Note: the PDK is modified. The flow below ran on ASAP7 with modified .lib files, in which the cells' delays, pin capacitances and power were randomly rescaled. The results are therefore not those of the original ASAP7. The other PDK files (.lef, .gds, wire RC) are unchanged.

<file path="config.mk">
export PLATFORM = asap7
export DESIGN_NAME = perceptron_sequencer
export DESIGN_NICKNAME = d
export VERILOG_FILES = /design/src/rtl/perceptron_sequencer.sv
export SDC_FILE = /design/constraint.sdc
export NUM_CORES = 1
export LEC_CHECK = 0
export BUFFER_PORTS_ARGS = -buffer_cell BUFx2_ASAP7_75t_R
export CAP_MARGIN = 20
export CORE_MARGIN = 1
export CORE_UTILIZATION = 60
export CORNER = TC
export CTS_CLUSTER_DIAMETER = 30
export DETAILED_ROUTE_END_ITERATION = 8
export PLACE_DENSITY = 0.83
export SYNTH_ARGS = -nofsm -noshare
export SYNTH_HDL_FRONTEND = slang
export SYNTH_SLANG_ARGS = --single-unit
export TC_NLDM_LIB_FILES = /design/modified/asap7sc7p5t_AO_RVT_TT_nldm_211120.lib /design/modified/asap7sc7p5t_INVBUF_RVT_TT_nldm_220122.lib /design/modified/asap7sc7p5t_OA_RVT_TT_nldm_211120.lib /design/modified/asap7sc7p5t_SIMPLE_RVT_TT_nldm_211120.lib /design/modified/asap7sc7p5t_SEQ_RVT_TT_nldm_220123.lib
</file>
<file path="constraint.sdc">
# times in ps, capacitances in fF
create_clock -name clk -period 1900 [get_ports clk]
set_input_delay 95 -clock clk [delete_from_list [all_inputs] [get_ports clk]]
set_output_delay 95 -clock clk [all_outputs]
set_load 2 [all_outputs]
</file>
<file path="src/rtl/perceptron_sequencer.sv">
// Two-input perceptron sequencer: owns weights/inputs, time-shares one registered
// signed multiplier, applies the step activation and an optional learning update.
module perceptron_sequencer #(
  parameter int FRAC_BITS  = 8,
  parameter int RATE_SHIFT = 2
) (
  input  logic        clk,
  input  logic        rst_n,
  input  logic        weight_write_i,
  input  logic [15:0] weight1_new_i,
  input  logic [15:0] weight2_new_i,
  input  logic        input_write_i,
  input  logic [15:0] data_in1_i,
  input  logic [15:0] data_in2_i,
  input  logic        learn_en_i,
  input  logic        target_i,
  output logic [15:0] mul_a_o,
  output logic [15:0] mul_b_o,
  input  logic [31:0] mul_p_i,
  output logic [15:0] weight1_o,
  output logic [15:0] weight2_o,
  output logic [15:0] result_o,
  output logic        activation_o,
  output logic        result_valid_o,
  output logic        busy_o,
  output logic        overrun_o
);

  typedef enum logic [2:0] {IDLE, MUL1, MUL2, ACC, ACT, UPD, DONE} state_e;

  state_e             state_q, state_d;
  logic [15:0]        w1_q, w1_d, w2_q, w2_d;
  logic [15:0]        x1_q, x1_d, x2_q, x2_d;
  logic               learnEn_q, learnEn_d, target_q, target_d;
  logic [31:0]        prod1_q, prod1_d;
  logic signed [32:0] sum_q, sum_d;
  logic [15:0]        result_q, result_d;
  logic               act_q, act_d;
  logic               overrun_q, overrun_d;
  logic               pendValid_q, pendValid_d;
  logic [15:0]        pendW1_q, pendW1_d, pendW2_q, pendW2_d;

  logic signed [32:0] sumFull;
  logic [15:0]        clampVal;
  logic signed [15:0] delta1, delta2;
  logic [16:0]        upd1Wide, upd2Wide;

  function automatic logic [15:0] clampSum(input logic [32:0] v);
    if (&v[32:15] || ~|v[32:15]) return v[15:0];
    return v[32] ? 16'h8000 : 16'h7FFF;
  endfunction

  function automatic logic [15:0] sat17(input logic [16:0] v);
    if (v[16] != v[15]) return v[16] ? 16'h8000 : 16'h7FFF;
    return v[15:0];
  endfunction

  always_comb begin
    sumFull  = $signed({prod1_q[31], prod1_q}) + $signed({mul_p_i[31], mul_p_i});
    clampVal = clampSum(sum_q);
    delta1   = $signed(x1_q) >>> RATE_SHIFT;
    delta2   = $signed(x2_q) >>> RATE_SHIFT;
    upd1Wide = target_q ? ({w1_q[15], w1_q} + {delta1[15], delta1})
                        : ({w1_q[15], w1_q} - {delta1[15], delta1});
    upd2Wide = target_q ? ({w2_q[15], w2_q} + {delta2[15], delta2})
                        : ({w2_q[15], w2_q} - {delta2[15], delta2});
  end

  always_comb begin
    state_d     = state_q;
    w1_d        = w1_q;
    w2_d        = w2_q;
    x1_d        = x1_q;
    x2_d        = x2_q;
    learnEn_d   = learnEn_q;
    target_d    = target_q;
    prod1_d     = prod1_q;
    sum_d       = sum_q;
    result_d    = result_q;
    act_d       = act_q;
    overrun_d   = overrun_q;
    pendValid_d = pendValid_q;
    pendW1_d    = pendW1_q;
    pendW2_d    = pendW2_q;

    unique case (state_q)
      IDLE: begin
        if (weight_write_i) begin
          w1_d = weight1_new_i;
          w2_d = weight2_new_i;
        end
        if (input_write_i) begin
          x1_d      = data_in1_i;
          x2_d      = data_in2_i;
          learnEn_d = learn_en_i;
          target_d  = target_i;
          overrun_d = 1'b0;
          state_d   = MUL1;
        end
      end
      MUL1: state_d = MUL2;
      MUL2: begin
        prod1_d = mul_p_i;
        state_d = ACC;
      end
      ACC: begin
        sum_d   = sumFull >>> FRAC_BITS;
        state_d = ACT;
      end
      ACT: begin
        result_d = clampVal;
        act_d    = ~clampVal[15];
        state_d  = (learnEn_q && (~clampVal[15] != target_q)) ? UPD : DONE;
      end
      UPD: begin
        w1_d    = sat17(upd1Wide);
        w2_d    = sat17(upd2Wide);
        state_d = DONE;
      end
      DONE: state_d = IDLE;
      default: state_d = IDLE;
    endcase

    if (state_q != IDLE && input_write_i) overrun_d = 1'b1;

    if (state_q != IDLE && state_q != DONE && weight_write_i) begin
      pendValid_d = 1'b1;
      pendW1_d    = weight1_new_i;
      pendW2_d    = weight2_new_i;
    end

    // A deferred write lands on the edge into DONE so it is visible alongside result_valid
    // and wins over the learning update; a write during DONE itself loads directly.
    if ((state_d == DONE && state_q != DONE) || state_q == DONE) begin
      if (weight_write_i) begin
        w1_d = weight1_new_i;
        w2_d = weight2_new_i;
      end else if (pendValid_q) begin
        w1_d = pendW1_q;
        w2_d = pendW2_q;
      end
      pendValid_d = 1'b0;
    end
  end

  always_ff @(posedge clk or negedge rst_n) begin
    if (!rst_n) begin
      state_q     <= IDLE;
      w1_q        <= '0;
      w2_q        <= '0;
      x1_q        <= '0;
      x2_q        <= '0;
      learnEn_q   <= 1'b0;
      target_q    <= 1'b0;
      prod1_q     <= '0;
      sum_q       <= '0;
      result_q    <= '0;
      act_q       <= 1'b0;
      overrun_q   <= 1'b0;
      pendValid_q <= 1'b0;
      pendW1_q    <= '0;
      pendW2_q    <= '0;
    end else begin
      state_q     <= state_d;
      w1_q        <= w1_d;
      w2_q        <= w2_d;
      x1_q        <= x1_d;
      x2_q        <= x2_d;
      learnEn_q   <= learnEn_d;
      target_q    <= target_d;
      prod1_q     <= prod1_d;
      sum_q       <= sum_d;
      result_q    <= result_d;
      act_q       <= act_d;
      overrun_q   <= overrun_d;
      pendValid_q <= pendValid_d;
      pendW1_q    <= pendW1_d;
      pendW2_q    <= pendW2_d;
    end
  end

  always_comb begin
    mul_a_o = '0;
    mul_b_o = '0;
    if (state_q == MUL1) begin
      mul_a_o = w1_q;
      mul_b_o = x1_q;
    end else if (state_q == MUL2) begin
      mul_a_o = w2_q;
      mul_b_o = x2_q;
    end
  end

  assign weight1_o      = w1_q;
  assign weight2_o      = w2_q;
  assign result_o       = result_q;
  assign activation_o   = act_q;
  assign result_valid_o = (state_q == DONE);
  assign busy_o         = (state_q != IDLE);
  assign overrun_o      = overrun_q;

endmodule

</file>
<file path="asap7_excerpts/config.mk">
# From asap7/config.mk (excerpt)
# The design's config.mk overrides what is set with ?=.
export DONT_USE_CELLS          = *x1p*_ASAP7* *xp*_ASAP7*
export DONT_USE_CELLS          += SDF* ICG*
export MIN_ROUTING_LAYER       ?= M2
export MIN_CLK_ROUTING_LAYER   ?= M4
export MAX_ROUTING_LAYER       ?= M7
</file>
<file path="asap7_excerpts/tech.lef">
# From asap7/lef/asap7_tech_1x_201209.lef (excerpt)
LAYER M1
  TYPE ROUTING ;
  DIRECTION VERTICAL ;
  PITCH 0.036 ;
  WIDTH 0.018 ;
END M1
LAYER M2
  TYPE ROUTING ;
  DIRECTION HORIZONTAL ;
  WIDTH 0.018 ;
  PITCH 0.045 0.036 ;
END M2
LAYER M3
  TYPE ROUTING ;
  DIRECTION VERTICAL ;
  PITCH 0.036 ;
  WIDTH 0.018 ;
END M3
LAYER M4
  TYPE ROUTING ;
  DIRECTION HORIZONTAL ;
  PITCH 0.048 ;
  WIDTH 0.024 ;
END M4
LAYER M5
  TYPE ROUTING ;
  DIRECTION VERTICAL ;
  PITCH 0.048 ;
  WIDTH 0.024 ;
END M5
LAYER M6
  TYPE ROUTING ;
  DIRECTION HORIZONTAL ;
  PITCH 0.064 ;
  WIDTH 0.032 ;
END M6
LAYER M7
  TYPE ROUTING ;
  DIRECTION VERTICAL ;
  PITCH 0.064 ;
  WIDTH 0.032 ;
  TYPE ROUTING ;
  DIRECTION VERTICAL ;
END M7
# From asap7/lef/asap7sc7p5t_28_R_1x_220121a.lef (excerpt)
SITE asap7sc7p5t
  CLASS CORE ;
  SIZE 0.054 BY 0.270 ;
END asap7sc7p5t
</file>
<file path="asap7_excerpts/setRC.tcl">
# From asap7/setRC.tcl (excerpt)
# kohm/um and fF/um, for estimates until the routed wires are extracted.
set_layer_rc -layer M2 -resistance 4.62311E-02 -capacitance 1.84542E-01
set_layer_rc -layer M3 -resistance 3.63251E-02 -capacitance 1.53955E-01
set_layer_rc -layer M4 -resistance 2.03083E-02 -capacitance 1.89434E-01
set_layer_rc -layer M5 -resistance 1.93005E-02 -capacitance 1.71593E-01
set_layer_rc -layer M6 -resistance 1.18619E-02 -capacitance 1.76146E-01
set_layer_rc -layer M7 -resistance 1.25311E-02 -capacitance 1.47030E-01
set_wire_rc -signal -resistance 3.23151E-02 -capacitance 1.73323E-01
set_wire_rc -clock -resistance 5.13971E-02 -capacitance 1.44549E-01
</file>
<file path="asap7_excerpts/modified/cells.lib">
/* Modified .lib (not the original ASAP7 values) */
/* An excerpt, not the whole library; the values are the modified ones that the flow read. It holds,
   for a selection of cell families, the type with the most total area after synthesis of the first
   run. It also covers part of the worst setup path after layout of the first run. Some of that
   path's arcs have their delay table, with only the index points near the path's slews and loads.
   Where several tables fit an arc's edges, the slowest sets its delay; tables that set no delay on
   this path are left out. Further tables are examples, with their first few index points only.
   Units and nominal conditions, the same in each file, are given once. Everything else is left out.
   */
/* /design/modified/asap7sc7p5t_AO_RVT_TT_nldm_211120.lib (modified) */
library (asap7sc7p5t_AO_RVT_TT_nldm_211120) {
  delay_model : table_lookup;
  capacitive_load_unit (1,ff);
  leakage_power_unit : "1pW";
  time_unit : "1ps";
  voltage_unit : "1V";
  nom_voltage : 0.7;
  lu_table_template (delay_template_7x7_x1) {
    variable_1 : input_net_transition;
    variable_2 : total_output_net_capacitance;
  }
  power_lut_template (power_template_7x7_x1) {
    variable_1 : input_transition_time;
    variable_2 : total_output_net_capacitance;
  }
  cell (AO21x1_ASAP7_75t_R) {
    area : 0.08748;
    leakage_power () {
      value : 75.2265;
    }
    pin (Y) {
      direction : output;
      function : "(A1 * A2) + (B)";
      max_capacitance : 46.08;
      internal_power () {
        related_pin : "B";
        when : "(!A1 * !A2)";
        rise_power (power_template_7x7_x1) {
          index_1 ("5, 10, 20");
          index_2 ("0.72, 1.44, 2.88");
          values ( \
            "0.119265, 0.124049, 0.127965", \
            "0.114356, 0.11887, 0.12293", \
            "0.109546, 0.11335, 0.118474" \
          );
        }
      }
    }
    pin (A1) {
      direction : input;
      capacitance : 0.628308;
    }
    pin (A2) {
      direction : input;
      capacitance : 0.644123;
    }
    pin (B) {
      direction : input;
      capacitance : 0.644933;
    }
  }
  cell (AOI21x1_ASAP7_75t_R) {
    area : 0.11664;
    pin (Y) {
      direction : output;
      function : "(!A1 * !B) + (!A2 * !B)";
      max_capacitance : 23.04;
      timing () {
        related_pin : "B";
        timing_sense : negative_unate;
        timing_type : combinational;
        when : "(A1 * !A2)";
        cell_fall (delay_template_7x7_x1) {
          index_1 ("10, 20, 40, 80");
          index_2 ("0.72, 1.44, 2.88, 5.76");
          values ( \
            "12.9132, 15.8267, 21.6061, 32.743", \
            "16.7815, 20.646, 26.8396, 37.9964", \
            "22.0035, 27.4336, 35.8965, 49.2519", \
            "29.1274, 36.5301, 48.2255, 66.1649" \
          );
        }
      }
    }
    pin (A1) {
      direction : input;
      capacitance : 1.25715;
    }
    pin (A2) {
      direction : input;
      capacitance : 1.08852;
    }
    pin (B) {
      direction : input;
      capacitance : 1.28184;
    }
  }
}
/* /design/modified/asap7sc7p5t_INVBUF_RVT_TT_nldm_220122.lib (modified) */
library (asap7sc7p5t_INVBUF_RVT_TT_nldm_211120) {
  lu_table_template (delay_template_7x7_x1) {
    variable_1 : input_net_transition;
    variable_2 : total_output_net_capacitance;
  }
  cell (BUFx2_ASAP7_75t_R) {
    area : 0.0729;
    leakage_power () {
      value : 128.24;
    }
    pin (Y) {
      direction : output;
      function : "A";
      max_capacitance : 92.16;
    }
    pin (A) {
      direction : input;
      capacitance : 0.491537;
    }
  }
  cell (BUFx3_ASAP7_75t_R) {
    area : 0.08748;
    pin (Y) {
      direction : output;
      function : "A";
      max_capacitance : 92.16;
      timing () {
        related_pin : "A";
        timing_sense : positive_unate;
        timing_type : combinational;
        cell_fall (delay_template_7x7_x1) {
          index_1 ("40, 80");
          index_2 ("46.08, 92.16");
          values ( \
            "88.9133, 145.36", \
            "99.465, 155.917" \
          );
        }
      }
    }
    pin (A) {
      direction : input;
      capacitance : 0.579223;
    }
  }
  cell (INVx1_ASAP7_75t_R) {
    area : 0.04374;
    leakage_power () {
      value : 40.927;
    }
    pin (Y) {
      direction : output;
      function : "!A";
      max_capacitance : 46.08;
    }
    pin (A) {
      direction : input;
      capacitance : 0.632327;
    }
  }
  cell (INVx3_ASAP7_75t_R) {
    area : 0.0729;
    pin (Y) {
      direction : output;
      function : "!A";
      max_capacitance : 92.16;
      timing () {
        related_pin : "A";
        timing_sense : negative_unate;
        timing_type : combinational;
        cell_fall (delay_template_7x7_x1) {
          index_1 ("160, 320");
          index_2 ("1.44, 2.88, 5.76");
          values ( \
            "33.7595, 46.6152, 66.2593", \
            "41.9542, 59.5049, 86.6016" \
          );
        }
      }
    }
    pin (A) {
      direction : input;
      capacitance : 1.8022;
    }
  }
}
/* /design/modified/asap7sc7p5t_OA_RVT_TT_nldm_211120.lib (modified) */
library (asap7sc7p5t_OA_RVT_TT_nldm_211120) {
  lu_table_template (delay_template_7x7_x1) {
    variable_1 : input_net_transition;
    variable_2 : total_output_net_capacitance;
  }
  cell (OA211x2_ASAP7_75t_R) {
    area : 0.11664;
    leakage_power () {
      value : 123.588;
    }
    pin (Y) {
      direction : output;
      function : "(A1 * B * C) + (A2 * B * C)";
      max_capacitance : 92.16;
      timing () {
        related_pin : "B";
        timing_sense : positive_unate;
        timing_type : combinational;
        when : "(A1 * !A2 * C)";
        cell_rise (delay_template_7x7_x1) {
          index_1 ("40, 80");
          index_2 ("1.44, 2.88, 5.76");
          values ( \
            "68.4339, 76.3175, 89.8102", \
            "81.3372, 89.6204, 103.307" \
          );
        }
      }
    }
    pin (A1) {
      direction : input;
      capacitance : 0.649162;
    }
    pin (A2) {
      direction : input;
      capacitance : 0.687488;
    }
    pin (B) {
      direction : input;
      capacitance : 0.52377;
    }
    pin (C) {
      direction : input;
      capacitance : 0.537924;
    }
  }
}
/* /design/modified/asap7sc7p5t_SIMPLE_RVT_TT_nldm_211120.lib (modified) */
library (asap7sc7p5t_SIMPLE_RVT_TT_nldm_211120) {
  lu_table_template (delay_template_7x7_x1) {
    variable_1 : input_net_transition;
    variable_2 : total_output_net_capacitance;
  }
  power_lut_template (power_template_7x7_x1) {
    variable_1 : input_transition_time;
    variable_2 : total_output_net_capacitance;
  }
  cell (AND2x2_ASAP7_75t_R) {
    area : 0.08748;
    leakage_power () {
      value : 76.3909;
    }
    pin (Y) {
      direction : output;
      function : "(A * B)";
      max_capacitance : 92.16;
      timing () {
        related_pin : "A";
        timing_sense : positive_unate;
        timing_type : combinational;
        cell_rise (delay_template_7x7_x1) {
          index_1 ("5, 10");
          index_2 ("1.44, 2.88");
          values ( \
            "30.4135, 36.0217", \
            "32.3093, 37.9006" \
          );
        }
      }
    }
    pin (A) {
      direction : input;
      capacitance : 0.44466;
    }
    pin (B) {
      direction : input;
      capacitance : 0.484216;
    }
  }
  cell (FAx1_ASAP7_75t_R) {
    area : 0.20412;
    pin (CON) {
      direction : output;
      function : "(!A * !B) + (!A * !CI) + (!B * !CI)";
      max_capacitance : 46.08;
      timing () {
        related_pin : "CI";
        timing_sense : negative_unate;
        timing_type : combinational;
        when : "(!A * B)";
        cell_rise (delay_template_7x7_x1) {
          index_1 ("20, 40, 80");
          index_2 ("1.44, 2.88, 5.76, 11.52");
          values ( \
            "43.764, 61.0005, 95.4214, 163.513", \
            "53.7317, 70.9763, 105.18, 173.383", \
            "70.4568, 90.9379, 125.451, 192.635" \
          );
        }
      }
    }
    pin (SN) {
      direction : output;
      function : "(A * B * !CI) + (A * !B * CI) + (!A * B * CI) + (!A * !B * !CI)";
      max_capacitance : 46.08;
    }
    pin (A) {
      direction : input;
      capacitance : 1.8635;
    }
    pin (B) {
      direction : input;
      capacitance : 2.03664;
    }
    pin (CI) {
      direction : input;
      capacitance : 1.52435;
    }
  }
  cell (MAJx2_ASAP7_75t_R) {
    area : 0.13122;
    leakage_power () {
      value : 129.783;
    }
    pin (Y) {
      direction : output;
      function : "(A * B) + (A * C) + (B * C)";
      max_capacitance : 92.16;
    }
    pin (A) {
      direction : input;
      capacitance : 0.60957;
    }
    pin (B) {
      direction : input;
      capacitance : 1.15026;
    }
    pin (C) {
      direction : input;
      capacitance : 0.97819;
    }
  }
  cell (NAND2x1_ASAP7_75t_R) {
    area : 0.08748;
    leakage_power () {
      value : 60.2154;
    }
    pin (Y) {
      direction : output;
      function : "(!A) + (!B)";
      max_capacitance : 46.08;
    }
    pin (A) {
      direction : input;
      capacitance : 1.00008;
    }
    pin (B) {
      direction : input;
      capacitance : 1.00023;
    }
  }
  cell (NAND3x1_ASAP7_75t_R) {
    area : 0.16038;
    pin (Y) {
      direction : output;
      function : "(!A) + (!B) + (!C)";
      max_capacitance : 46.08;
      timing () {
        related_pin : "B";
        timing_sense : negative_unate;
        timing_type : combinational;
        cell_fall (delay_template_7x7_x1) {
          index_1 ("160, 320");
          index_2 ("1.44, 2.88, 5.76");
          values ( \
            "46.5234, 63.4984, 90.3272", \
            "50.2619, 74.1644, 111.478" \
          );
        }
      }
    }
    pin (A) {
      direction : input;
      capacitance : 1.30652;
    }
    pin (B) {
      direction : input;
      capacitance : 1.27293;
    }
    pin (C) {
      direction : input;
      capacitance : 1.22008;
    }
  }
  cell (NOR2x1_ASAP7_75t_R) {
    area : 0.08748;
    leakage_power () {
      value : 72.2153;
    }
    pin (Y) {
      direction : output;
      function : "(!A * !B)";
      max_capacitance : 46.08;
      timing () {
        related_pin : "A";
        timing_sense : negative_unate;
        timing_type : combinational;
        cell_rise (delay_template_7x7_x1) {
          index_1 ("20, 40");
          index_2 ("0.72, 1.44");
          values ( \
            "14.8248, 18.3663", \
            "18.4076, 22.6736" \
          );
        }
      }
    }
    pin (A) {
      direction : input;
      capacitance : 1.1015;
    }
    pin (B) {
      direction : input;
      capacitance : 1.1189;
    }
  }
  cell (OR3x1_ASAP7_75t_R) {
    area : 0.08748;
    leakage_power () {
      value : 68.1627;
    }
    pin (Y) {
      direction : output;
      function : "(A) + (B) + (C)";
      max_capacitance : 46.08;
      timing () {
        related_pin : "B";
        timing_sense : positive_unate;
        timing_type : combinational;
        cell_fall (delay_template_7x7_x1) {
          index_1 ("160, 320");
          index_2 ("5.76, 11.52, 23.04");
          values ( \
            "130.991, 165.713, 233.262", \
            "160.901, 195.932, 263.123" \
          );
        }
      }
    }
    pin (A) {
      direction : input;
      capacitance : 0.573764;
    }
    pin (B) {
      direction : input;
      capacitance : 0.53647;
    }
    pin (C) {
      direction : input;
      capacitance : 0.536748;
    }
  }
  cell (TIEHIx1_ASAP7_75t_R) {
    area : 0.04374;
    leakage_power () {
      value : 0.745308;
    }
    pin (H) {
      direction : output;
      function : "1";
    }
  }
  cell (XNOR2x2_ASAP7_75t_R) {
    area : 0.16038;
    leakage_power () {
      value : 182.133;
    }
    pin (Y) {
      direction : output;
      function : "(A * B) + (!A * !B)";
      max_capacitance : 92.16;
      timing () {
        related_pin : "A";
        timing_sense : positive_unate;
        timing_type : combinational;
        when : "B";
        cell_rise (delay_template_7x7_x1) {
          index_1 ("5, 10, 20");
          index_2 ("1.44, 2.88");
          values ( \
            "41.3366, 48.3128", \
            "43.5161, 50.4913", \
            "47.7598, 54.7119" \
          );
        }
      }
      internal_power () {
        related_pin : "B";
        when : "!A";
        rise_power (power_template_7x7_x1) {
          index_1 ("5, 10, 20");
          index_2 ("1.44, 2.88, 5.76");
          values ( \
            "0.548454, 0.557232, 0.565859", \
            "0.54402, 0.552434, 0.560745", \
            "0.53749, 0.545905, 0.554688" \
          );
        }
      }
    }
    pin (A) {
      direction : input;
      capacitance : 1.2839;
    }
    pin (B) {
      direction : input;
      capacitance : 1.24126;
    }
  }
}
/* /design/modified/asap7sc7p5t_SEQ_RVT_TT_nldm_220123.lib (modified) */
library (asap7sc7p5t_SEQ_RVT_TT_nldm_220123) {
  lu_table_template (delay_template_7x7) {
    variable_1 : input_net_transition;
    variable_2 : total_output_net_capacitance;
  }
  power_lut_template (passive_power_template_7x1) {
    variable_1 : input_transition_time;
  }
  cell (DFFASRHQNx1_ASAP7_75t_R) {
    area : 0.37908;
    leakage_power () {
      value : 193.332;
    }
    pin (QN) {
      direction : output;
      function : "IQN";
      max_capacitance : 46.08;
      timing () {
        related_pin : "CLK";
        timing_sense : non_unate;
        timing_type : rising_edge;
        cell_rise (delay_template_7x7) {
          index_1 ("10, 20, 40");
          index_2 ("11.52, 23.04");
          values ( \
            "146.113, 210.057", \
            "150.809, 214.537", \
            "158.529, 222.475" \
          );
        }
      }
    }
    pin (CLK) {
      direction : input;
      capacitance : 0.513818;
      internal_power () {
        when : "(!D * !RESETN * !SETN * !QN)";
        rise_power (passive_power_template_7x1) {
          index_1 ("5, 10");
          values ( \
            "0.267014, 0.264108" \
          );
        }
      }
    }
    pin (D) {
      direction : input;
      capacitance : 0.623464;
    }
    pin (RESETN) {
      direction : input;
      capacitance : 0.821167;
    }
    pin (SETN) {
      direction : input;
      capacitance : 1.19819;
    }
    ff (IQN,IQNN) {
      clear : "!SETN";
      clocked_on : "CLK";
      next_state : "!D";
      preset : "!RESETN";
    }
  }
}
</file>
# results with the modified .lib
# The excerpt's cells in the synthesized netlist of the first run
[synth_cell_usage]
columns = ["lib_cell", "n", "area_um2"]
rows = [
  ["DFFASRHQNx1", 177, 67.097],
  ["AO21x1", 206, 18.021],
  ["XNOR2x2", 80, 12.830],
  ["NOR2x1", 134, 11.722],
  ["OA211x2", 81, 9.448],
  ["BUFx2", 113, 8.238],
  ["AND2x2", 89, 7.786],
  ["NAND2x1", 76, 6.648],
  ["INVx1", 125, 5.468],
  ["MAJx2", 37, 4.855],
  ["AOI21x1", 33, 3.849],
  ["OR3x1", 33, 2.887],
  ["NAND3x1", 7, 1.123],
  ["FAx1", 5, 1.021],
  ["BUFx3", 7, 0.612],
  ["TIEHIx1", 1, 0.044],
  ["types not in the excerpt (30)", 309, 38.958],
  ["all cells", 1513, 200.606],
]

# Slew, load and delay along the final worst setup path of the first run
# Extracted parasitics: loads include the wires, and delays are computed at the effective capacitance, not at the whole load.
[layout_launch]
path_kind = "register to register"
launch_clk_at_ps = 97.9
[layout_arcs]
columns = ["lib_cell", "pins", "edges", "input_wire_delay_ps", "input_transition_ps", "fanout", "load_fF", "cell_delay_ps", "out_arrival_ps"]
rows = [
  ["DFFASRHQNx1", "CLK to QN", "rise to rise", 0.0, 20.8, 12, 12.80, 157.6, 255.5],
  ["INVx3", "A to Y", "rise to fall", 1.0, 175.9, 2, 1.76, 37.5, 294.0],
  ["BUFx3", "A to Y", "fall to fall", 0.1, 53.0, 46, 47.19, 87.0, 381.1],
  ["OAI21x1", "A1 to Y", "fall to rise", 4.7, 139.9, 5, 5.54, 128.4, 514.2],
  ["NAND3x1", "B to Y", "rise to fall", 0.7, 160.6, 3, 2.70, 61.3, 576.3],
  ["NAND2x1", "A to Y", "fall to rise", 0.2, 78.5, 2, 2.81, 78.8, 655.3],
  ["OA31x2", "A2 to Y", "rise to rise", 0.2, 85.4, 2, 2.15, 94.8, 750.3],
  ["OA211x2", "A1 to Y", "rise to rise", 0.2, 34.4, 3, 3.44, 77.7, 828.1],
  ["OA211x2", "B to Y", "rise to rise", 0.3, 45.4, 2, 2.10, 73.7, 902.1],
  ["OA21x2", "A1 to Y", "rise to rise", 0.5, 34.4, 1, 1.60, 58.7, 961.2],
  ["AOI21x1", "B to Y", "rise to fall", 0.2, 26.6, 2, 2.65, 28.6, 990.0],
  ["MAJx2", "C to Y", "fall to fall", 0.3, 64.9, 1, 1.03, 61.4, 1051.7],
  ["MAJx2", "C to Y", "fall to fall", 0.1, 20.1, 1, 1.64, 48.5, 1100.2],
  ["FAx1", "CI to CON", "fall to rise", 0.1, 22.2, 5, 4.60, 82.4, 1182.7],
  ["FAx1", "CON to SN", "rise to fall", 0.0, 161.9, 4, 3.82, 93.7, 1276.4],
  ["OR3x1", "B to Y", "fall to fall", 0.2, 176.1, 12, 8.48, 149.7, 1426.3],
  ["OA211x2", "B to Y", "fall to fall", 1.3, 122.2, 1, 0.61, 136.4, 1564.0],
  ["OA211x2", "C to Y", "fall to fall", 0.0, 30.8, 1, 1.12, 87.9, 1652.0],
  ["NOR2x1", "A to Y", "fall to rise", 0.0, 28.9, 1, 0.84, 17.1, 1669.1],
]
[layout_path_end]
arrival_time_ps = 1669.2
t_required_ps = 1970.8
setup_slack_ps = 301.6

# results with the modified .lib
==> Flow_metrics.wiki, run 1 <==
{| class="wikitable"
! Metric !! Value
|-
| Estimated wirelength of the detail-placed design || between 3000 and 4000 um
|-
| Clock network fraction of design power || 7.9%
|-
| Psw || between 0.0005 and 0.0006 W
|-
| GRT Overall Usage || between 10% and 20%
|-
| Clock tree from TritonCTS || done
|-
| Slowest-stage cell, CP || FAx1
|-
| Largest net degree at the start of global routing || 94
|-
| Transition time of the tightest slew-check pin || slightly above 300 ps
|-
| Internal cell power || 0.000668 W
|-
| Synthesis-to-layout area growth || 11.8%
|-
| Worst-case headroom to the max-slew limit || just over 5%
|-
| TritonCTS buffer count || 17
|-
| Portion of total power attributed to sequential cells || a little under a quarter
|-
| Largest area contributor in the netlist || DFFASRHQNx1
|-
| Clk pin slew, worst setup/hold paths || around 21 ps
|-
| Routability-driven placement congestion ratio || 0.600
|-
| Run status || finished clean
|-
| Final antenna diode count || 0
|-
| Worst VDD drop || about 1.8 mV
|-
| H-Tree Depth || 4
|-
| Combined buffer and inverter count along the critical path || 2
|-
| Pwr dens || approximately 5400 nW/um^2
|-
| Post-synthesis register bit count || approximately 180
|-
| Clock Sink Count || approximately 180
|-
| Fillcell total || between 1,500 and 2,000
|-
| Most frequent cell on the critical path || OA211x2
|-
| Crit Reg-Reg Startpoint || target_q$_DFFE_PN0P_
|-
| Final total negative setup slack || 0 ps
|-
| Upper clock frequency limit || approximately 0.63 GHz
|-
| Sw frac || roughly 44%
|-
| Total setup violations reported at the end of the flow || 0
|-
| Number of nets still failing antenna checks after routing || 0
|-
| Die ar. || ~400 um^2
|-
| Largest fanout on the critical path || 46
|-
| CTS-repair resized insts || 0
|-
| Share of layout cells above drive strength 1 || between 30% and 40%
|-
| Crit path DAT || about 1700 ps
|-
| Total of buffers placed on input and output ports || between 150 and 200
|-
| Via count of the first global-routing pass || about 14,000
|-
| Most used flip-flop cell after synthesis || DFFASRHQNx1
|-
| Cells along the critical path || INVx3 -> BUFx3 -> OAI21x1 -> NAND3x1 -> NAND2x1 -> OA31x2 -> OA211x2 -> OA211x2 -> OA21x2 -> AOI21x1 -> MAJx2 -> MAJx2 -> FAx1 -> OR3x1 -> OA211x2 -> OA211x2 -> NOR2x1
|-
| Leftover overflow at the end of global routing || 0
|-
| Sort of element at the start of the critical path || register
|-
| Floorplan core area || 330 um^2
|-
| CP Depth || 17
|-
| Biggest area contributors in the synthesized netlist || DFFASRHQNx1, AO21x1, XNOR2x2
|-
| Number of cell instances on the worst register-to-register path || 17
|-
| CTS max path bufs || 2
|-
| Chip width || roughly 20 um
|-
| Required time reported for the critical path endpoint || approximately 2000 ps
|-
| Post-layout instance area || 224 um^2
|-
| Post-layout nets || about 1,900
|-
| Number of vias per cell after detailed routing || 7.87
|-
| Total vias in the final route || between 15,000 and 20,000
|-
| Number of distinct library cells after synthesis || 46
|-
| Average wire per cell in the routed design || about 2.4 um
|-
| Clk_skew || around 8.5 ps
|-
| Kind of critical path || reg2reg
|-
| Delay of the slowest cell on the worst path || between 150 and 200 ps
|-
| Critical path endpoint category || register
|-
| WL final || between 4000 and 5000 um
|-
| Number of standard cells after synthesis || 1,513
|-
| RSZ-0062 raised after global routing || false
|-
| First-pass iteration count of the detailed router || 4
|-
| Final hold violation count || 0
|-
| Cell area after technology mapping || between 200 and 250 um^2
|-
| Cell leakage power || roughly 110 nW
|-
| I/O pin total || 186
|-
| Avg Cell Area, Syn || approximately 0.13 um^2
|-
| DRC errors left || 0
|-
| Kind of cell with the highest combined delay on the critical path || compound AO/OA/AOI/OAI gates
|-
| First-pass GRT wire length || 7050 um
|-
| Max Cap Violations || 0
|-
| Worst Hold Class || in2async
|-
| Post-route minimum period || between 1500 and 2000 ps
|-
| Final period utilization || 84.1%
|-
| Part of the total power dissipated in combinational logic || 68.8%
|-
| Clock latency reported for the late side of the worst-skew pair || 101 ps
|-
| Dpl ws || around 320 ps
|-
| CTS root buffer || BUFx4
|-
| Final count of pins violating max slew || 0
|-
| Violation count after the first detailed-route iteration || ~580
|-
| Portion of synthesized cell area occupied by the leading cell type || 33.4%
|-
| Proportion of synthesized chip area in sequential cells || between 30 and 40%
|-
| Height of the die || around 20 um
|-
| Setup slack on the worst flop-to-flop path || just over 300 ps
|-
| Number of rows created at floorplan || 67
|-
| Effective utilization at floorplan || about three fifths
|-
| Count of warnings emitted by yosys || 1
|-
| Worst slack on hold paths || around 18 ps
|-
| Proportion of synthesized flip-flops having asynchronous set or reset || 100%
|-
| Cell area after placement || 218 um^2
|-
| Worst setup margin || a little over 300 ps
|-
| Critical path startpoint || target_q$_DFFE_PN0P_
|}
## cell type report
class / count / area (um^2) / area share, %
timing repair buffer: 202 / 15.1 / 6.75
clock buffer: 19 / 3.83 / 1.71
tie: 177 / 7.74 / 3.45
sequential: 177 / 67.1 / 29.9
multi-input combinational: 1084 / 118 / 52.8
tap: 134 / 3.91 / 1.74
clock inverter: 12 / 2.57 / 1.14
inverter: 125 / 5.50 / 2.45
## sequential cells by signal, summed over array words and instances (netlist names), 3 cells and up
register   flops
pendW1_q      16
pendW2_q      16
result_o      16
x1_q          16
prod1_q       32
weight2_o     16
sum_q         25
weight1_o     16
x2_q          16
state_q        3
## Yosys cell counts (2+ instances only)
| cell | number |
|---|---|
| AO21x1 | 206 |
| DFFASRHQNx1 | 177 |
| NOR2x1 | 134 |
| INVx1 | 125 |
| BUFx2 | 113 |
| AND2x2 | 89 |
| OA211x2 | 81 |
| XNOR2x2 | 80 |
| NAND2x1 | 76 |
| AND3x1 | 49 |
| MAJx2 | 37 |
| OAI22x1 | 37 |
| OA21x2 | 35 |
| AOI21x1 | 33 |
| OR3x1 | 33 |
| OR2x2 | 32 |
| XOR2x2 | 24 |
| OAI21x1 | 21 |
| OR4x1 | 13 |
| AOI211x1 | 12 |
| AND4x1 | 10 |
| AO31x2 | 10 |
| AO22x1 | 8 |
| AO32x1 | 7 |
| AOI22x1 | 7 |
| BUFx3 | 7 |
| NAND3x1 | 7 |
| AND5x1 | 6 |
| AO221x1 | 6 |
| OA31x2 | 6 |
| FAx1 | 5 |
| OR5x1 | 5 |
| BUFx4f | 4 |
| AND4x2 | 2 |
| AO211x2 | 2 |
| AO222x2 | 2 |
| AOI221x1 | 2 |
| XNOR2x1 | 2 |
## worst register-to-register path: cells and delay by family, from the launching register on
family | cells | stage delay, ps
flip-flops | 1 | 158
buffers and inverters | 2 | 126
AO/OA/AOI/OAI | 8 | 694
adder cells (fa/ha/maj) | 3 | 286
AND/OR/NAND/NOR | 4 | 308
## cell families (layout without fill, tap and decap cells)
logic type	after synthesis	in the layout	share of synthesized area (%)
xor+xnor	106	106	8.49
fa+ha+maj	42	42	2.93
simple gates	458	458	20.7
buf+inv	251	358	7.49
compound gates	478	478	26.9
flops	177	177	33.4
other cells	1	177	0.0218
## layout by cell type (no fill, tap or decap), types with 76 or more instances in the layout
cell type	instances
AND2x2	89
AO21x1	206
BUFx2	186
DFFASRHQNx1	177
INVx1	124
NAND2x1	76
NOR2x1	134
OA211x2	81
TIEHIx1	177
XNOR2x2	80
## what timing repair did
item | 4_1_cts | 5_1_grt
hold buffers | 1 | 1
endpoints found under the hold margin | 4 | 2
setup buffers | 0 | 0
## power by group through the flow
stage | sequential (W) | clock, W | combinational [W]
6_report | 0.000281 | 0.0000946 | 0.000829
4_1_cts | 0.000279 | 0.0000951 | 0.000824
3_5_place_dp | 0.000282 | 0 | 0.000822
3_3_place_gp | 0.000280 | 0 | 0.000810
2_1_floorplan | 0.000228 | 0 | 0.000782
5_1_grt | 0.000284 | 0.0000982 | 0.000857
## final timing paths
check	endpoint
max in group asynchronous	sum_q[1]$_DFFE_PN0P_
min reg2reg	result_o[8]$_DFFE_PN0P_
min in group clk	x2_q[10]$_DFFE_PN0P_
max	weight2_o[2]$_DFF_PN0_
min	weight1_o[1]$_DFF_PN0_
max reg2reg	weight2_o[2]$_DFF_PN0_
## layer usage
metal | part of all wire (%) | routed length, um | vias up | GRT usage (%)
M2 | 33 | 1490 | 8315 | 29.8
M1 | - | - | 5547 | -
M4 | 13 | 590 | 160 | 3.77
M7 | 0 | 0 | - | 0
M3 | 51 | 2330 | 1171 | 28.0
M6 | 0.044 | 2 | 0 | 0
M5 | 3.3 | 153 | 4 | 3.33
## metrics by stage
stage	power, W	util (%)	cells
finish	0.00120	67.9	1930
global route	0.00124	67.9	1930
CTS	0.00120	67.9	1929
detailed placement	0.00110	65.9	1897
global placement	0.00109	65.9	1897
floorplan	0.00101	-	1689
(Power assumes the default switching activity.)
==> run 2: changes to the inputs <==
--- a/config.mk
+++ b/config.mk
@@ -8,11 +8,11 @@
 export BUFFER_PORTS_ARGS = -buffer_cell BUFx2_ASAP7_75t_R
 export CAP_MARGIN = 20
 export CORE_MARGIN = 1
-export CORE_UTILIZATION = 60
+export CORE_UTILIZATION = 54
 export CORNER = TC
 export CTS_CLUSTER_DIAMETER = 30
 export DETAILED_ROUTE_END_ITERATION = 8
-export PLACE_DENSITY = 0.83
+export PLACE_DENSITY = 0.79
 export SYNTH_ARGS = -nofsm -noshare
 export SYNTH_HDL_FRONTEND = slang
 export SYNTH_SLANG_ARGS = --single-unit
==> constraint.sdc (replaced) <==
# times in ps, capacitances in fF
create_clock -name clk -period 1460 [get_ports clk]
set_input_delay 73 -clock clk [delete_from_list [all_inputs] [get_ports clk]]
set_output_delay 73 -clock clk [all_outputs]
set_load 2 [all_outputs]
# results with the modified .lib
==> Flow_metrics.wiki, run 2 (synthesis gave the netlist of run 1 again) <==
{| class="wikitable"
! Metric !! Value
|-
| Run status || finished clean
|-
| Leftover overflow at the end of global routing || 0 (unchanged)
|-
| Critical path endpoint category || register
|-
| Estimated wirelength of the detail-placed design || 3470 um (+1.1%)
|-
| Most frequent cells in the layout || BUFx2, AO21x1, DFFASRHQNx1, TIEHIx1, NOR2x1
|-
| Share of layout cells above drive strength 1 || 37.8% (+2.2 points)
|-
| Floorplan core area || 369 um^2 (+12%)
|-
| TritonCTS buffer count || 17 (unchanged)
|-
| GRT Overall Usage || 12.4% (-0.90 points)
|-
| Largest net degree at the start of global routing || 96 (+2.1%)
|-
| Number of nets still failing antenna checks after routing || 0 (unchanged)
|-
| DRC errors left || 0 (unchanged)
|-
| CTS max path bufs || 2 (unchanged)
|-
| Total vias in the final route || 15,300 (+0.82%)
|-
| Clk_skew || 8.38 ps (-0.144 ps)
|-
| Most common library cell in the layout ignoring fill and taps || BUFx2
|-
| Upper clock frequency limit || 0.704 GHz (+12%)
|-
| Post-layout power || 0.00158 W (+31%)
|-
| CTS root buffer || BUFx4
|-
| Total setup violations reported at the end of the flow || 0 (unchanged)
|-
| Final period utilization || 97.3% (+13 points)
|-
| Crit Reg-Reg Startpoint || x2_q[2]$_DFFE_PN0P_
|-
| First-pass GRT wire length || 7210 um (+2.3%)
|-
| First-pass iteration count of the detailed router || 4 (unchanged)
|-
| I/O pin total || 186 (unchanged)
|-
| Pwr dens || 6880 nW/um^2 (+28%)
|-
| Crit path DAT || 1510 ps (-159 ps)
|-
| Cell leakage power || 114 nW (+5.2%)
|-
| Worst slack on hold paths || 7.76 ps (-10.4 ps)
|-
| Critical path startpoint || x2_q[2]$_DFFE_PN0P_
|-
| Sort of element at the start of the critical path || register
|-
| RSZ-0062 raised after global routing || false
|-
| Via count of the first global-routing pass || 13,900 (+0.46%)
|-
| Post-layout instance area || 230 um^2 (+2.6%)
|-
| Post-layout nets || 1,954 (+3.3%)
|-
| Final count of pins violating max slew || 0 (unchanged)
|-
| Register with the most flip-flops || prod1_q
|-
| H-Tree Depth || 4 (unchanged)
|-
| Flip-flop count of the largest register, all copies and words added || 32 (unchanged)
|-
| Cell area after placement || 219 um^2 (+0.70%)
|-
| Worst VDD drop || 2.09 mV (+19%)
|-
| Kind of critical path || reg2reg
|-
| Chip width || 21.3 um (+4.9%)
|-
| Largest fanout on the critical path || 14 (-70%)
|-
| Clock tree from TritonCTS || done
|-
| WL final || 4650 um (+1.9%)
|-
| Height of the die || 21.3 um (+4.9%)
|-
| Violation count after the first detailed-route iteration || 324 (-44%)
|-
| Average wire per cell in the routed design || 2.32 um (-1.8%)
|-
| Clock latency reported for the late side of the worst-skew pair || 102 ps (about the same)
|-
| Clock Sink Count || 177 (unchanged)
|-
| Largest registers || prod1_q: 32 flops, sum_q: 25 flops
|-
| Clk pin slew, worst setup/hold paths || 22 ps (about the same)
|-
| Max Cap Violations || 0 (unchanged)
|-
| Start point of the worst hold path || weight2_new_i[7]
|-
| Number of rows created at floorplan || 71 (+6.0%)
|-
| Die ar. || 453 um^2 (+10%)
|-
| Total of buffers placed on input and output ports || 185 (unchanged)
|-
| CTS-repair resized insts || 0 (unchanged)
|-
| Final antenna diode count || 0 (unchanged)
|-
| Number of vias per cell after detailed routing || 7.65 (-2.8%)
|-
| Final hold violation count || 0 (unchanged)
|-
| Worst-case headroom to the max-slew limit || 12.2% (+7.2 points)
|-
| Transition time of the tightest slew-check pin || 281 ps (-22.9 ps)
|-
| Effective utilization at floorplan || 54.4% (-6.3 points)
|-
| Synthesis-to-layout area growth || 14.7%
|-
| Final total negative setup slack || 0 ps (unchanged)
|-
| Fillcell total || 1,968 (+16%)
|-
| Post-route minimum period || 1421 ps (-177 ps)
|-
| Required time reported for the critical path endpoint || 1549 ps (-422 ps)
|-
| Worst Hold Class || in2reg
|-
| Routability-driven placement congestion ratio || 0.602 (+0.37%)
|}
==> run 2: worst paths after layout <==
path / end / slack (ps) / cells past startpoint
max reg2reg: weight2_o[14]$_DFF_PN0_ / 39 / 19
max: weight2_o[14]$_DFF_PN0_ / 39 / 19
min reg2reg: result_o[13]$_DFFE_PN0P_ / 87 / 1
min in group asynchronous: weight2_o[0]$_DFF_PN0_ / 18 / 4
min: pendW2_q[7]$_DFFE_PN0P_ / 8 / 2
max in group asynchronous: prod1_q[5]$_DFFE_PN0P_ / 1273 / 5
==> run 2: final cells by class <==
cell class	instances	area (um^2)	share of cell area (%)
clock buffers	22	4.53	1.97
clock inverters	10	2.62	1.14
tie cells	177	7.74	3.37
repair buffers	265	20.0	8.69
flip-flops and latches	177	67.1	29.2
inverters	125	5.50	2.39
multi-input cells	1084	118	51.5
well taps	142	4.14	1.80
==> run 2: through the flow <==
step	instances	util, %	worst slack, ps
after floorplan	1689	-	120
after global placement	1919	59.5	85.8
after detailed placement	1919	59.5	57.7
after CTS	1989	62.2	51.0
after global routing	2002	62.4	6.70
final	2002	62.4	38.9
==> run 2: report_power, final <==
part,switching [W],internal (W)
logic,0.000526,0.000572
registers,0.000105,0.000248
clock network,0.0000655,0.0000663
total,0.000697,0.000886
==> run 2: routing by layer <==
metal | up-vias | global-route usage (%) | wire, um
M1 | 5675 | - | -
M6 | 0 | 0 | 0
M3 | 1056 | 26.3 | 2400
M5 | 0 | 3.05 | 143
M2 | 8424 | 27.2 | 1560
M7 | - | 0.211 | 0
M4 | 166 | 3.79 | 548
==> run 2: timing repair <==
action                     in CTS  in global routing
setup endpoints to repair       0                  0
hold endpoints to repair      117                 16
hold buffers                   38                 13
setup buffers                   0                  0
==> run 2: worst max-delay path: stages, from the launching register on <==
cell,delay (ps)
DFFASRHQNx1,85
AND4x2,110
AO31x2,58
XNOR2x2,94
XNOR2x1,77
OR5x1,98
OA211x2,95
OA211x2,98
OR3x1,67
AOI21x1,38
MAJx2,51
MAJx2,41
FAx1,125
BUFx3,42
AOI21x1,44
NAND2x1,64
OR3x1,51
INVx1,18
OR5x1,88
OA21x2,58
==> run 3: changes to the inputs <==
--- a/config.mk
+++ b/config.mk
@@ -13,6 +13,7 @@
 export CTS_CLUSTER_DIAMETER = 30
 export DETAILED_ROUTE_END_ITERATION = 8
 export PLACE_DENSITY = 0.79
+export REMOVE_ABC_BUFFERS = 1
 export SYNTH_ARGS = -nofsm -noshare
 export SYNTH_HDL_FRONTEND = slang
 export SYNTH_SLANG_ARGS = --single-unit
==> constraint.sdc (replaced) <==
# times in ps, capacitances in fF
create_clock -name clk -period 1200 [get_ports clk]
set_input_delay 60 -clock clk [delete_from_list [all_inputs] [get_ports clk]]
set_output_delay 60 -clock clk [all_outputs]
set_load 2 [all_outputs]
# results with the modified .lib
==> Flow_metrics.wiki, run 3 (synthesis gave the netlist of run 1 again) <==
{| class="wikitable"
! Metric !! Value
|-
| Amount of wire on M4 after detailed routing || 623 um (+14%)
|-
| Worst Hold Class || in2reg
|-
| Setup slack on the worst flop-to-flop path || -7 ps (-46 ps)
|-
| Routability-driven placement congestion ratio || 0.588 (-2.4%)
|-
| Dpl ws || -5.94 ps (-63.6 ps)
|-
| Most common library cell in the layout ignoring fill and taps || BUFx2
|-
| Crit Reg-Reg Startpoint || x2_q[2]$_DFFE_PN0P_
|-
| Total of buffers placed on input and output ports || 185 (unchanged)
|-
| Final antenna diode count || 0 (unchanged)
|-
| Sort of element at the start of the critical path || register
|-
| Worst setup margin || -7.24 ps (-46.1 ps)
|-
| Clock tree from TritonCTS || done
|-
| I/O pin total || 186 (unchanged)
|-
| Number of rows created at floorplan || 71 (unchanged)
|-
| Transition time of the tightest slew-check pin || 260 ps (-20.8 ps)
|-
| Finished Layout Cells || 2,095 (+4.6%)
|-
| Kind of critical path || reg2reg
|-
| Synthesis-to-layout area growth || 18.4%
|-
| WL final || 4830 um (+3.9%)
|-
| Largest registers || prod1_q: 32 flops, sum_q: 25 flops
|-
| Worst-case headroom to the max-slew limit || 18.7% (+6.5 points)
|-
| Floorplan core area || 369 um^2 (unchanged)
|-
| Cell leakage power || 124 nW (+8.4%)
|-
| Worst slack on hold paths || 5.81 ps (-1.95 ps)
|-
| Post-layout power || 0.00199 W (+26%)
|-
| Crit path DAT || 1297 ps (-214 ps)
|-
| GRT Overall Usage || 12.7% (+0.28 points)
|-
| Pwr dens || 8380 nW/um^2 (+22%)
|-
| Required time reported for the critical path endpoint || 1290 ps (-260 ps)
|-
| Clk_skew || 8.42 ps (+0.0401 ps)
|-
| Chip width || 21.3 um (unchanged)
|-
| Height of the die || 21.3 um (unchanged)
|-
| Routed length on M3 || 2410 um (+0.29%)
|-
| Critical path endpoint category || register
|-
| Critical path startpoint || x2_q[2]$_DFFE_PN0P_
|-
| Worst VDD drop || 2.70 mV (+30%)
|-
| Clock Sink Count || 177 (unchanged)
|-
| Die ar. || 453 um^2 (unchanged)
|-
| Total vias in the final route || 15,900 (+4.0%)
|-
| Violation count after the first detailed-route iteration || 411 (+27%)
|-
| Leftover overflow at the end of global routing || 0 (unchanged)
|-
| H-Tree Depth || 4 (unchanged)
|-
| Share of layout cells above drive strength 1 || 41.0% (+3.2 points)
|-
| RSZ-0062 raised after global routing || true
|-
| Number of nets still failing antenna checks after routing || 0 (unchanged)
|-
| Estimated wirelength of the detail-placed design || 3560 um (+2.5%)
|-
| Violated checks || setup timing
|-
| Most frequent cells in the layout || BUFx2, AO21x1, DFFASRHQNx1, TIEHIx1, NOR2x1
|-
| Effective utilization at floorplan || 54.4% (unchanged)
|-
| Via count of the first global-routing pass || 14,200 (+2.2%)
|-
| CTS max path bufs || 2 (unchanged)
|-
| Post-layout nets || 2,048 (+4.8%)
|-
| M2 layer wirelength in the final routing || 1670 um (+7.1%)
|-
| Number of vias per cell after detailed routing || 7.60 (-0.66%)
|-
| Largest fanout on the critical path || 6 (-8)
|-
| Upper clock frequency limit || 0.828 GHz (+18%)
|-
| DRC errors left || 0 (unchanged)
|-
| Start point of the worst hold path || data_in1_i[11]
|-
| Clock latency reported for the late side of the worst-skew pair || 103 ps (about the same)
|-
| First-pass GRT wire length || 7380 um (+2.3%)
|-
| Number of placed cells counting well taps || 1,966 (+2.4%)
|-
| Max Cap Violations || 0 (unchanged)
|-
| Flip-flop count of the largest register, all copies and words added || 32 (unchanged)
|-
| Total setup violations reported at the end of the flow || 5 (+5)
|-
| Register with the most flip-flops || prod1_q
|-
| Clk pin slew, worst setup/hold paths || 22 ps (about the same)
|-
| TritonCTS buffer count || 17 (unchanged)
|-
| Final period utilization || 101% (+3.3 points)
|-
| CTS root buffer || BUFx4
|-
| First-pass iteration count of the detailed router || 5 (+1)
|-
| Final count of pins violating max slew || 0 (unchanged)
|-
| Average wire per cell in the routed design || 2.31 um (-0.74%)
|-
| Final hold violation count || 0 (unchanged)
|-
| Largest net degree at the start of global routing || 101 (+5.2%)
|-
| Final total negative setup slack || -15.0 ps (-15.0 ps)
|-
| Post-route minimum period || 1207 ps (-214 ps)
|-
| Run status || finished, violations left
|}
[run 3: changes by cell type in the layout (fill, tap and decap cells not counted), sizes merged]
cell,delta
BUF,+91
INV,+5
CKINVDC,-3
[run 3: final cells by class]
cell class / instances / area [um^2]
fill: 1948 / 131
multi-input combinational: 1084 / 119
sequential: 177 / 67.1
timing repair buffer: 359 / 27.9
tie: 177 / 7.74
inverter: 125 / 5.51
tap: 142 / 4.14
clock buffer: 19 / 4.01
clock inverter: 12 / 2.17
[run 3: final timing paths]
check	to	cells past startpoint
setup / recovery	weight2_o[14]$_DFF_PN0_	20
hold / removal	x1_q[11]$_DFFE_PN0P_	3
setup reg to reg	weight2_o[14]$_DFF_PN0_	20
hold reg to reg	result_o[9]$_DFFE_PN0P_	1
max in group asynchronous	x1_q[11]$_DFFE_PN0P_	4
min in group asynchronous	prod1_q[28]$_DFFE_PN0P_	4
[run 3: metrics by stage]
| stage | util, % | cell area (um^2) |
|---|---|---|
| floorplan | - | 199 |
| global placement | 60.6 | 223 |
| detailed placement | 60.6 | 223 |
| CTS | 63.9 | 235 |
| global route | 64.4 | 237 |
| finish | 64.4 | 237 |
[run 3: where the power goes]
part,internal [W],switching (W)
sequential,0.000301,0.000102
clock,0.0000731,0.0000815
combinational,0.000748,0.000683
total,0.00112,0.000866
[run 3: critical path: stages (launching register included)]
cell and delay [ps]:
DFFASRHQNx1 87, AND4x2 80, BUFx6f 30, AO21x1 33
XNOR2x2 83, AND2x4 43, OR5x1 81, OA211x2 82
OA211x2 84, OR3x1 64, AOI21x1 34, MAJx2 51
MAJx2 42, FAx1 87, BUFx3 40, AOI21x1 20
NAND2x1 43, OR3x1 45, INVx1 17, OR5x1 87
OA21x2 58
[run 3: repair_timing]
item	CTS	global route
setup endpoints to repair	11	17
hold buffers	71	13
pin swaps	4	15
setup buffers	5	9
endpoints found under the hold margin	145	13
[run 3: layer usage]
layer	track usage [%]	vias up	part of all wire, %
M7	0	-	0
M4	3.24	145	13
M2	29.7	8755	35
M6	0	0	0
M5	2.99	0	2.7
M1	-	5861	-
M3	26.0	1166	50
